$ cat config.mk
export PLATFORM = ihp-sg13g2
export DESIGN_NAME = mem_stage_lsu
export DESIGN_NICKNAME = d
export VERILOG_FILES = /design/src/rtl/mem_stage_lsu.sv
export SDC_FILE = /design/constraint.sdc
export NUM_CORES = 1
export LEC_CHECK = 0
export ABC_CLOCK_PERIOD_IN_PS = 1600
export BUFFER_PORTS_ARGS = -buffer_cell sg13g2_buf_4
export CAP_MARGIN = 20
export CORE_ASPECT_RATIO = 0.9
export CORE_MARGIN = 20
export CORE_UTILIZATION = 50
export DETAILED_ROUTE_END_ITERATION = 16
export PLACE_DENSITY = 0.92
export SLEW_MARGIN = 0
export SYNTH_ARGS = -nofsm -noshare
export SYNTH_HDL_FRONTEND = slang
export SYNTH_SLANG_ARGS = --single-unit
$ cat constraint.sdc
create_clock -name clk -period 1.6 [get_ports clk]
set_input_delay 0.08 -clock clk [delete_from_list [all_inputs] [get_ports clk]]
set_output_delay 0.08 -clock clk [all_outputs]
set_load 0.01 [all_outputs]
$ cat src/rtl/mem_stage_lsu.sv
// mem_stage_lsu: MEM-stage load/store unit.
// Captures a load or store from the EXE->MEM pipeline register, runs a
// valid/ready request and a response wait against data memory, stalls the
// pipeline while busy and pulses LoadDoneW when a load result is ready.
// Optional build macro: LSU_ALIGN_CHECK_EN rejects word-misaligned accesses
// with a sticky error instead of silently dropping the low address bits.
//
// state | meaning
// ------+--------------------------------------------------------------
// IDLE  | no op in flight; capture a new op when ResultSrcM/WDMEM is high
// REQ   | mem_req_valid held with stable we/addr/wdata until mem_req_ready
// RSP   | load issued; waiting for mem_rsp_valid or the timeout
// DONE  | op finished; one-cycle LoadDoneW for loads, then back to IDLE
module mem_stage_lsu #(
  parameter int WIDTH          = 32,
  parameter int TIMEOUT_CYCLES = 255
) (
  input  logic             clk,
  input  logic             rst_n,
  input  logic [WIDTH-1:0] ALUResultM,
  input  logic [WIDTH-1:0] WriteDataM,
  input  logic [4:0]       RdM,
  input  logic             RegWriteM,
  input  logic             ResultSrcM,
  input  logic             WDMEM,
  output logic             mem_req_valid,
  input  logic             mem_req_ready,
  output logic             mem_we,
  output logic [WIDTH-1:0] mem_addr,
  output logic [WIDTH-1:0] mem_wdata,
  input  logic             mem_rsp_valid,
  input  logic [WIDTH-1:0] mem_rdata,
  output logic             StallM,
  output logic [WIDTH-1:0] ReadDataW,
  output logic [4:0]       RdW,
  output logic             RegWriteW,
  output logic             LoadDoneW,
  output logic             LsuErr
);

  // Wait counter must be able to hold TIMEOUT_CYCLES itself.
  localparam int CNT_W = (TIMEOUT_CYCLES < 1) ? 1 : $clog2(TIMEOUT_CYCLES + 1);
  localparam logic [CNT_W-1:0] CNT_LIMIT = CNT_W'(TIMEOUT_CYCLES);

  typedef enum logic [1:0] {
    IDLE = 2'd0,
    REQ  = 2'd1,
    RSP  = 2'd2,
    DONE = 2'd3
  } state_t;

  state_t           state_q;
  logic             op_load_q;
  logic [4:0]       rd_q;
  logic             rw_q;
  logic [CNT_W-1:0] wait_cnt_q;

  logic             req_valid_q;
  logic             we_q;
  logic [WIDTH-1:0] addr_q;
  logic [WIDTH-1:0] wdata_q;
  logic [WIDTH-1:0] read_data_q;
  logic [4:0]       rd_w_q;
  logic             reg_write_w_q;
  logic             load_done_q;
  logic             lsu_err_q;

  logic             op_valid;
  logic             misaligned;
  logic             unused_addr_lsbs;

  assign op_valid = ResultSrcM | WDMEM;

`ifdef LSU_ALIGN_CHECK_EN
  assign misaligned = |ALUResultM[1:0];
`else
  assign misaligned = 1'b0;
`endif

  // Low address bits only matter to the optional alignment check.
  assign unused_addr_lsbs = ^ALUResultM[1:0];

  // Sequencer: state, captured op, wait counter and all registered outputs.
  always_ff @(posedge clk or negedge rst_n) begin
    if (!rst_n) begin
      state_q       <= IDLE;
      op_load_q     <= 1'b0;
      rd_q          <= '0;
      rw_q          <= 1'b0;
      wait_cnt_q    <= '0;
      req_valid_q   <= 1'b0;
      we_q          <= 1'b0;
      addr_q        <= '0;
      wdata_q       <= '0;
      read_data_q   <= '0;
      rd_w_q        <= '0;
      reg_write_w_q <= 1'b0;
      load_done_q   <= 1'b0;
      lsu_err_q     <= 1'b0;
    end else begin
      // Writeback strobes are single-cycle unless re-armed below.
      load_done_q   <= 1'b0;
      reg_write_w_q <= 1'b0;

      case (state_q)
        IDLE: begin
          if (op_valid) begin
            op_load_q <= ResultSrcM;
            rd_q      <= RdM;
            rw_q      <= RegWriteM;
            if (misaligned) begin
              // Never reaches memory; a load still retires with zero data.
              lsu_err_q <= 1'b1;
              state_q   <= DONE;
              if (ResultSrcM) begin
                read_data_q   <= '0;
                rd_w_q        <= RdM;
                reg_write_w_q <= RegWriteM;
                load_done_q   <= 1'b1;
              end
            end else begin
              req_valid_q <= 1'b1;
              we_q        <= WDMEM;
              addr_q      <= {ALUResultM[WIDTH-1:2], 2'b00};
              wdata_q     <= WriteDataM;
              state_q     <= REQ;
            end
          end
        end

        REQ: begin
          if (mem_req_ready) begin
            req_valid_q <= 1'b0;
            if (op_load_q) begin
              wait_cnt_q <= '0;
              state_q    <= RSP;
            end else begin
              state_q <= DONE;
            end
          end
        end

        RSP: begin
          // Data arriving on the timeout cycle takes priority over the error.
          if (mem_rsp_valid) begin
            read_data_q   <= mem_rdata;
            rd_w_q        <= rd_q;
            reg_write_w_q <= rw_q;
            load_done_q   <= 1'b1;
            state_q       <= DONE;
          end else if (wait_cnt_q == CNT_LIMIT) begin
            read_data_q   <= '0;
            rd_w_q        <= rd_q;
            reg_write_w_q <= rw_q;
            load_done_q   <= 1'b1;
            lsu_err_q     <= 1'b1;
            state_q       <= DONE;
          end else begin
            wait_cnt_q <= wait_cnt_q + CNT_W'(1);
          end
        end

        DONE: begin
          state_q <= IDLE;
        end

        default: begin
          state_q <= IDLE;
        end
      endcase
    end
  end

  // Stall is combinational so the pipeline freezes in the same cycle an op
  // appears; gated by reset so it reads 0 while reset is held.
  assign StallM = rst_n & ((state_q == IDLE && op_valid) ||
                           (state_q == REQ) || (state_q == RSP));

  assign mem_req_valid = req_valid_q;
  assign mem_we        = we_q;
  assign mem_addr      = addr_q;
  assign mem_wdata     = wdata_q;
  assign ReadDataW     = read_data_q;
  assign RdW           = rd_w_q;
  assign RegWriteW     = reg_write_w_q;
  assign LoadDoneW     = load_done_q;
  assign LsuErr        = lsu_err_q;

endmodule

==> results of run 1 <==
## path summary, 6_finish.rpt
path	startpoint	end	slack (ns)	depth (start not counted)
min in group clk	mem_rdata[14]	ReadDataW[14]	0.28	4
max in group asynchronous	rst_n	mem_wdata[24]	1.08	3
worst min register to register	rw_q	RegWriteW	0.29	1
worst min-delay path	rst_n	mem_addr[4]	0.11	2
worst max register to register	state_q[1]	ReadDataW[5]	0.17	5
worst max-delay path	state_q[1]	ReadDataW[5]	0.17	5
## state kept, by name, indices dropped and copies added, names as in the netlist
signal / flops
ReadDataW: 32
mem_wdata: 32
mem_addr: 30
wait_cnt_q: 8
RdW: 5
rd_q: 5
state_q: 2
LoadDoneW: 1
LsuErr: 1
RegWriteW: 1
mem_req_valid: 1
mem_we: 1
op_load_q: 1
rw_q: 1
## metrics by stage
step                      instances  power, mW  setup slack (ns)  utilization (%)  hold WS [ns]
final                           794      15.21            0.1660            90.61        0.1089
after global placement          633      10.24            0.3310            71.40        0.2415
after detailed placement        633      10.41            0.2844            71.40        0.2446
after floorplan                 387      8.197            0.6201                -        0.1756
after CTS                       794      14.87            0.2590            90.61        0.1079
after global routing            794      15.68           0.07519            90.61        0.1203
## metal layers
metal   global-route usage, %  up-vias  share of wire (%)
Metal5                      0        -              0.079
Metal4                  1.192        4                7.2
Metal3                  17.12      267                 37
Metal2                  38.41     2398                 56
Metal1                      -     2203                  -
## layout make-up
type,count,area share [%]
Tie cell,2,0.09448
Sequential cell,121,38.59
Multi-Input combinational cell,202,16.11
Inverter,44,1.571
Clock inverter,7,0.2480
Clock buffer,49,9.791
Timing Repair Buffer,369,33.60
## synth_stat cells (all sizes together) (2+ instances only)
| cell | instances | area share [%] |
|---|---|---|
| inv | 44 | 2.7 |
| mux2 | 75 | 15 |
| nand4 | 2 | 0.25 |
| and4 | 2 | 0.33 |
| nand3 | 6 | 0.61 |
| nor2 | 5 | 0.49 |
| a22oi | 3 | 0.37 |
| nand2 | 42 | 3.5 |
| and2 | 5 | 0.51 |
| nor2b | 2 | 0.25 |
| nor3 | 3 | 0.31 |
| a21o | 2 | 0.29 |
| dfrbpq | 121 | 67 |
| a21oi | 4 | 0.41 |
| nand2b | 2 | 0.20 |
| buf | 18 | 2.4 |
| o21ai | 46 | 4.7 |
## power by group through the flow
| stage | sequential, mW | clock (mW) | combinational [mW] |
|---|---|---|---|
| CTS | 6.68 | 4.20 | 3.99 |
| detailed placement | 6.67 | 0 | 3.74 |
| finish | 6.78 | 4.26 | 4.16 |
| global placement | 6.62 | 0 | 3.62 |
| floorplan | 6.77 | 0 | 1.42 |
| global route | 6.87 | 4.40 | 4.41 |
## layout by cell type, fill, tap and decap left out
master and n:
sg13g2_a22oi_1 3, sg13g2_tielo 2, sg13g2_buf_2 4, sg13g2_nor2_1 3, sg13g2_nor4_1 1, sg13g2_mux2_1 75
sg13g2_inv_2 1, sg13g2_inv_1 50, sg13g2_buf_1 50, sg13g2_buf_4 210, sg13g2_nor2b_2 1, sg13g2_or3_1 1
sg13g2_buf_16 16, sg13g2_o21ai_1 46, sg13g2_nand2b_1 2, sg13g2_nand2_2 1, sg13g2_nor2b_1 1, sg13g2_and4_1 2
sg13g2_nor2_2 2, sg13g2_and2_1 5, sg13g2_a21oi_1 4, sg13g2_dlygate4sd3_1 105, sg13g2_nor3_1 3, sg13g2_nand2_1 41
sg13g2_nand4_1 2, sg13g2_a21o_1 2, sg13g2_nand3_1 6, sg13g2_buf_8 33, sg13g2_dfrbpq_1 121, sg13g2_or2_1 1
## cell families (layout without fill, tap and decap cells)
logic type	Yosys count	count (layout)	share of synthesized area (%)
mux	75	75	15.36
simple gates	72	72	6.798
other cells	1	2	0.08190
flops	121	121	66.89
compound gates	55	55	5.773
buf+inv	62	469	5.098
## critical path, cell delays in order, from the launching register on
cell             delay [ns]
sg13g2_dfrbpq_1        0.25
sg13g2_nand2b_1        0.18
sg13g2_nor2_2          0.23
sg13g2_buf_1           0.28
sg13g2_nand2_1         0.21
sg13g2_o21ai_1         0.13
==> Flow_metrics.wiki, run 1 <==
{| class="wikitable"
! Metric !! Value
|-
| Critical path required time || 1.80 ns
|-
| Post-CTS repair timing setup buffer count || 0
|-
| Wire length on Metal3 || 11,130 µm
|-
| Worst-Margin Slew || 0.2906 ns
|-
| Horizontal die dimension || 180.3 µm
|-
| Mean routed wirelength per cell || 38.06 µm
|-
| Maximum achievable frequency || 697.4 MHz
|-
| Number of DRC markers after the initial detailed-route iteration || 435
|-
| Pins over their fanout limit || 1
|-
| Number of instances resized during post-cts repair || 0
|-
| Effective utilization at floorplan || 52.27%
|-
| Global-route wire length before repair || 44,060 µm
|-
| Number of antenna violations at the first check in global routing || 0
|-
| Placer's final routability congestion estimate || 0.6067
|-
| Die Height || 166.3 µm
|-
| Normalized max-slew margin || 88.41%
|-
| Detailed placement HPWL || 16,870 µm
|-
| Layout fillers || 358
|-
| Total vias in the final route || 4,872
|-
| Final Hold Viols || 0
|-
| Post-Syn Instances || 386
|-
| Hold crit path type || in2async
|-
| PwrDens || 989.8 nW/µm²
|-
| Total inserted antenna cells || 0
|-
| Aggregate routed wire length || 30,220 µm
|-
| Syn. warnings || 1
|-
| Max rail drop VDD || 12.92 mV
|-
| Endpoint class of the critical path || flip-flop
|-
| Worst setup SP type || flip-flop
|-
| Drt first pass iters || 4
|-
| Total number of nets in the final design || 897
|-
| Count of antenna-violating nets left after detailed routing || 0
|-
| Number of distinct library cells after synthesis || 28
|-
| Fraction of power consumed by the clock network || 28.0%
|-
| Setup TNS || 0 ns
|-
| Result of the run || complete, but fails checks
|-
| CTS root buffer || sg13g2_buf_8
|-
| DIE AREA || 29,990 µm²
|-
| Fin crit period || 1.434 ns
|-
| Crit path DAT || 1.64 ns
|-
| Switching Share || 24.53%
|-
| Type of the worst setup path || reg2reg
|-
| Number of placement rows || 32
|-
| Area grow syn2layout || 73.36%
|-
| Placeable Area || 16,950 µm²
|-
| Most used DFF post-synth || sg13g2_dfrbpq_1
|-
| Post-Route Skew || 0.01222 ns
|-
| Number of max-capacitance violations reported || 0
|-
| Largest net degree at the start of global routing || 17
|-
| Part of the total power dissipated in sequential elements || 44.6%
|-
| Final worst path period share || 89.62%
|-
| Netlist area before placement || 8862 µm²
|-
| Number of slew-limit violations in the final report || 0
|-
| N_taps || 0
|-
| Fraction of layout instances using a drive strength above 1 || 33.75%
|-
| Via count normalized by instance count || 6.136
|-
| CTS Buffer Depth || 3
|-
| Drt drc || 0
|-
| Comb power frac || 27.4%
|-
| Tot GR Track Use || 13.48%
|-
| Setup repair after global routing missed its margin || false
|-
| Leakage Power || 313.8 nW
|-
| Io pins || 215
|-
| Top fanout value on the critical path || 8
|-
| Hold buffer count at CTS || 105
|-
| Switch Pwr || 3.730 mW
|-
| Sequential cell area || 5928 µm²
|-
| Proportion of synthesized chip area in sequential cells || 66.89%
|-
| Power Internal || 11.47 mW
|-
| Total length of routed Metal4 wires || 2169 µm
|-
| Clock-pin slew on the worst setup and hold paths || 0.03 ns
|-
| Number of synthesized register bits || 121
|-
| Metal2 routed wirelength after detailed routing || 16,890 µm
|-
| Number of global-route vias before repair || 4,990
|-
| Failing checks || fanout limit
|-
| Latest clock arrival within the worst-skew pair || 0.37 ns
|-
| Remaining Overflow, GRT || 0
|-
| CTS HTree Levels || 5
|-
| Cell area reported after detailed placement || 12,110 µm²
|-
| Clock Sinks || 121
|-
| Final setup fails || 0
|-
| Final Cell Area || 15,360 µm²
|-
| Avg Cell Area, Syn || 22.96 µm²
|-
| Area of the multi-input gates || 2475 µm²
|-
| Number of buffers inserted by port buffering || 210
|-
| Clock tree from TritonCTS || done
|-
| TritonCTS Buffers || 49
|}
Note: power is estimated with default switching activity, not from simulation.
==> inputs of run 2 (changes only) <==
==> constraint.sdc (replaced) <==
create_clock -name clk -period 1.6 [get_ports clk]
set_input_delay 0.16 -clock clk [delete_from_list [all_inputs] [get_ports clk]]
set_output_delay 0.16 -clock clk [all_outputs]
set_load 0.01 [all_outputs]
==> run 2 against run 1 <==
Compared with the run above: the flow still finishes with violations (fanout limit); register-to-register slack got worse by 0.16 ns; setup slack got worse by 0.16 ns; critical path depth increased by 2; critical endpoint is now ReadDataW[10].
==> Flow_metrics.wiki, run 2 (synthesized netlist as in run 1, its figures left out) <==
{| class="wikitable"
! Metric !! Value
|-
| N_taps || 0 (unchanged)
|-
| PwrDens || 996.0 nW/µm² (+0.63%)
|-
| Fraction of layout instances using a drive strength above 1 || 34.91% (+1.2 points)
|-
| Pins over their fanout limit || 1 (unchanged)
|-
| Critical path required time || 1.76 ns (-0.04 ns)
|-
| Total number of nets in the final design || 885 (-1.3%)
|-
| Clock-pin slew on the worst setup and hold paths || 0.04 ns (about the same)
|-
| Number of global-route vias before repair || 4,848 (-2.8%)
|-
| Area grow syn2layout || 71.87%
|-
| Total vias in the final route || 4,791 (-1.7%)
|-
| Layout fillers || 384 (+7.3%)
|-
| Final setup fails || 0 (unchanged)
|-
| Max rail drop VDD || 38.43 mV (+200%)
|-
| Number of placement rows || 32 (unchanged)
|-
| Number of antenna violations at the first check in global routing || 0 (unchanged)
|-
| Failing checks || fanout limit
|-
| TritonCTS Buffers || 49 (unchanged)
|-
| Crit path DAT || 1.75 ns (+0.11 ns)
|-
| Post-CTS repair timing setup buffer count || 0 (unchanged)
|-
| Drt first pass iters || 5 (+1)
|-
| Die Height || 166.3 µm (unchanged)
|-
| Result of the run || complete, but fails checks
|-
| Latest clock arrival within the worst-skew pair || 0.37 ns (about the same)
|-
| Cell at the slowest stage of the critical path || sg13g2_o21ai_1
|-
| Placeable Area || 16,950 µm² (unchanged)
|-
| Maximum achievable frequency || 628.8 MHz (-9.8%)
|-
| Drt drc || 0 (unchanged)
|-
| Number of max-capacitance violations reported || 0 (unchanged)
|-
| Leakage Power || 315.8 nW (+0.65%)
|-
| Sequential cell area || 5928 µm² (unchanged)
|-
| Highest-count cells in the layout ignoring fill and taps || 210 x sg13g2_buf_4, 121 x sg13g2_dfrbpq_1, 99 x sg13g2_dlygate4sd3_1
|-
| Clock Sinks || 121 (unchanged)
|-
| Detailed placement HPWL || 16,830 µm (-0.23%)
|-
| Final Hold Viols || 0 (unchanged)
|-
| Mean routed wirelength per cell || 38.29 µm (+0.61%)
|-
| Hold crit path type || in2async
|-
| Remaining Overflow, GRT || 0 (unchanged)
|-
| Tot GR Track Use || 12.99% (-0.50 points)
|-
| Area of the multi-input gates || 2475 µm² (unchanged)
|-
| Fin crit period || 1.590 ns (+0.1563 ns)
|-
| Post-Route Skew || 0.01636 ns (+0.004139 ns)
|-
| Number of slew-limit violations in the final report || 0 (unchanged)
|-
| Hold buffer count at CTS || 95 (-9.5%)
|-
| Final worst path period share || 99.40% (+9.8 points)
|-
| Placer's final routability congestion estimate || 0.6137 (+1.2%)
|-
| Worst slack on hold paths || 0.01636 ns (-0.09258 ns)
|-
| Core occupancy in the finished layout || 89.83% (-0.78 points)
|-
| Worst-Margin Slew || 0.3319 ns (+0.04128 ns)
|-
| Most common library cell in the layout ignoring fill and taps || sg13g2_buf_4
|-
| Global-route wire length before repair || 42,650 µm (-3.2%)
|-
| Total inserted antenna cells || 0 (unchanged)
|-
| Aggregate routed wire length || 29,940 µm (-0.91%)
|-
| CTS Buffer Depth || 3 (unchanged)
|-
| Via count normalized by instance count || 6.127 (-0.15%)
|-
| Number of instances resized during post-cts repair || 0 (unchanged)
|-
| Type of the worst setup path || reg2reg
|-
| CTS root buffer || sg13g2_buf_8
|-
| Count of antenna-violating nets left after detailed routing || 0 (unchanged)
|-
| Number of buffers inserted by port buffering || 210 (unchanged)
|-
| CTS HTree Levels || 5 (unchanged)
|-
| Clock tree from TritonCTS || done
|-
| Worst setup SP type || flip-flop
|-
| Maximum cell stage delay along the critical path || 0.31 ns (+0.03 ns)
|-
| Horizontal die dimension || 180.3 µm (unchanged)
|-
| DIE AREA || 29,990 µm² (unchanged)
|-
| Cell chain of the critical path || and4_1 -> and2_1 -> o21ai_1 -> inv_2 -> buf_1 -> buf_1 -> o21ai_1
|-
| Top fanout value on the critical path || 7 (-1)
|-
| Io pins || 215 (unchanged)
|-
| Normalized max-slew margin || 86.76% (-1.6 points)
|-
| Effective utilization at floorplan || 52.27% (unchanged)
|-
| Largest net degree at the start of global routing || 17 (unchanged)
|-
| Number of DRC markers after the initial detailed-route iteration || 487 (+12%)
|-
| Endpoint class of the critical path || flip-flop
|}
==> run 2: worst max-delay path, delay by kind of cell, from the launching register on <==
| family | cells | cell delay [ns] |
|---|---|---|
| DFF | 1 | 0.22 |
| and+or+nand+nor | 2 | 0.23 |
| AOI/OAI and AO/OA | 2 | 0.48 |
| buffers and inverters | 3 | 0.45 |
==> run 2: stage by stage <==
stage	setup slack, ns	cells	total power [mW]	area (µm²)	TNS [ns]
3_5_place_dp	0.2581	627	10.39	12070	0
3_3_place_gp	0.3128	627	10.23	12070	0
2_1_floorplan	0.6201	387	8.197	8869	0
5_1_grt	-0.1254	782	15.66	15230	-0.1254
6_report	0.009674	782	15.17	15230	0
4_1_cts	0.2120	778	14.81	15160	0
==> run 2: layout make-up <==
class / instances / share of cell area, %
sequential: 121 / 38.92
inverter: 44 / 1.584
clock inverter: 7 / 0.2502
tie: 2 / 0.09531
clock buffer: 49 / 9.876
timing repair buffer: 357 / 33.02
multi-input combinational: 202 / 16.25
==> run 2: path summary, 6_finish.rpt <==
kind                       cells past startpoint  slack (ns)      startpoint             to
setup / recovery                               7        0.01   wait_cnt_q[1]  ReadDataW[10]
hold / removal                                 1        0.02           rst_n    mem_addr[4]
setup reg to reg                               7        0.01   wait_cnt_q[1]  ReadDataW[10]
hold reg to reg                                1        0.29            rw_q      RegWriteW
max in group asynchronous                      4        0.97           rst_n  ReadDataW[23]
min in group clk                               2        0.02  WriteDataM[29]  mem_wdata[29]
==> run 2: where the power goes <==
group          total [mW]  internal (mW)  switching [mW]
Sequential           6.77           6.09           0.681
Combinational        4.12           2.39            1.74
Clock                4.27           2.97            1.30
==> run 2: layer usage <==
| metal | track usage, % | routed length [µm] | vias to the layer above |
|---|---|---|---|
| Metal1 | - | - | 2182 |
| Metal2 | 37.21 | 17250 | 2397 |
| Metal3 | 16.81 | 11330 | 210 |
| Metal4 | 0.5067 | 1353 | 2 |
| Metal5 | 0 | 4 | - |
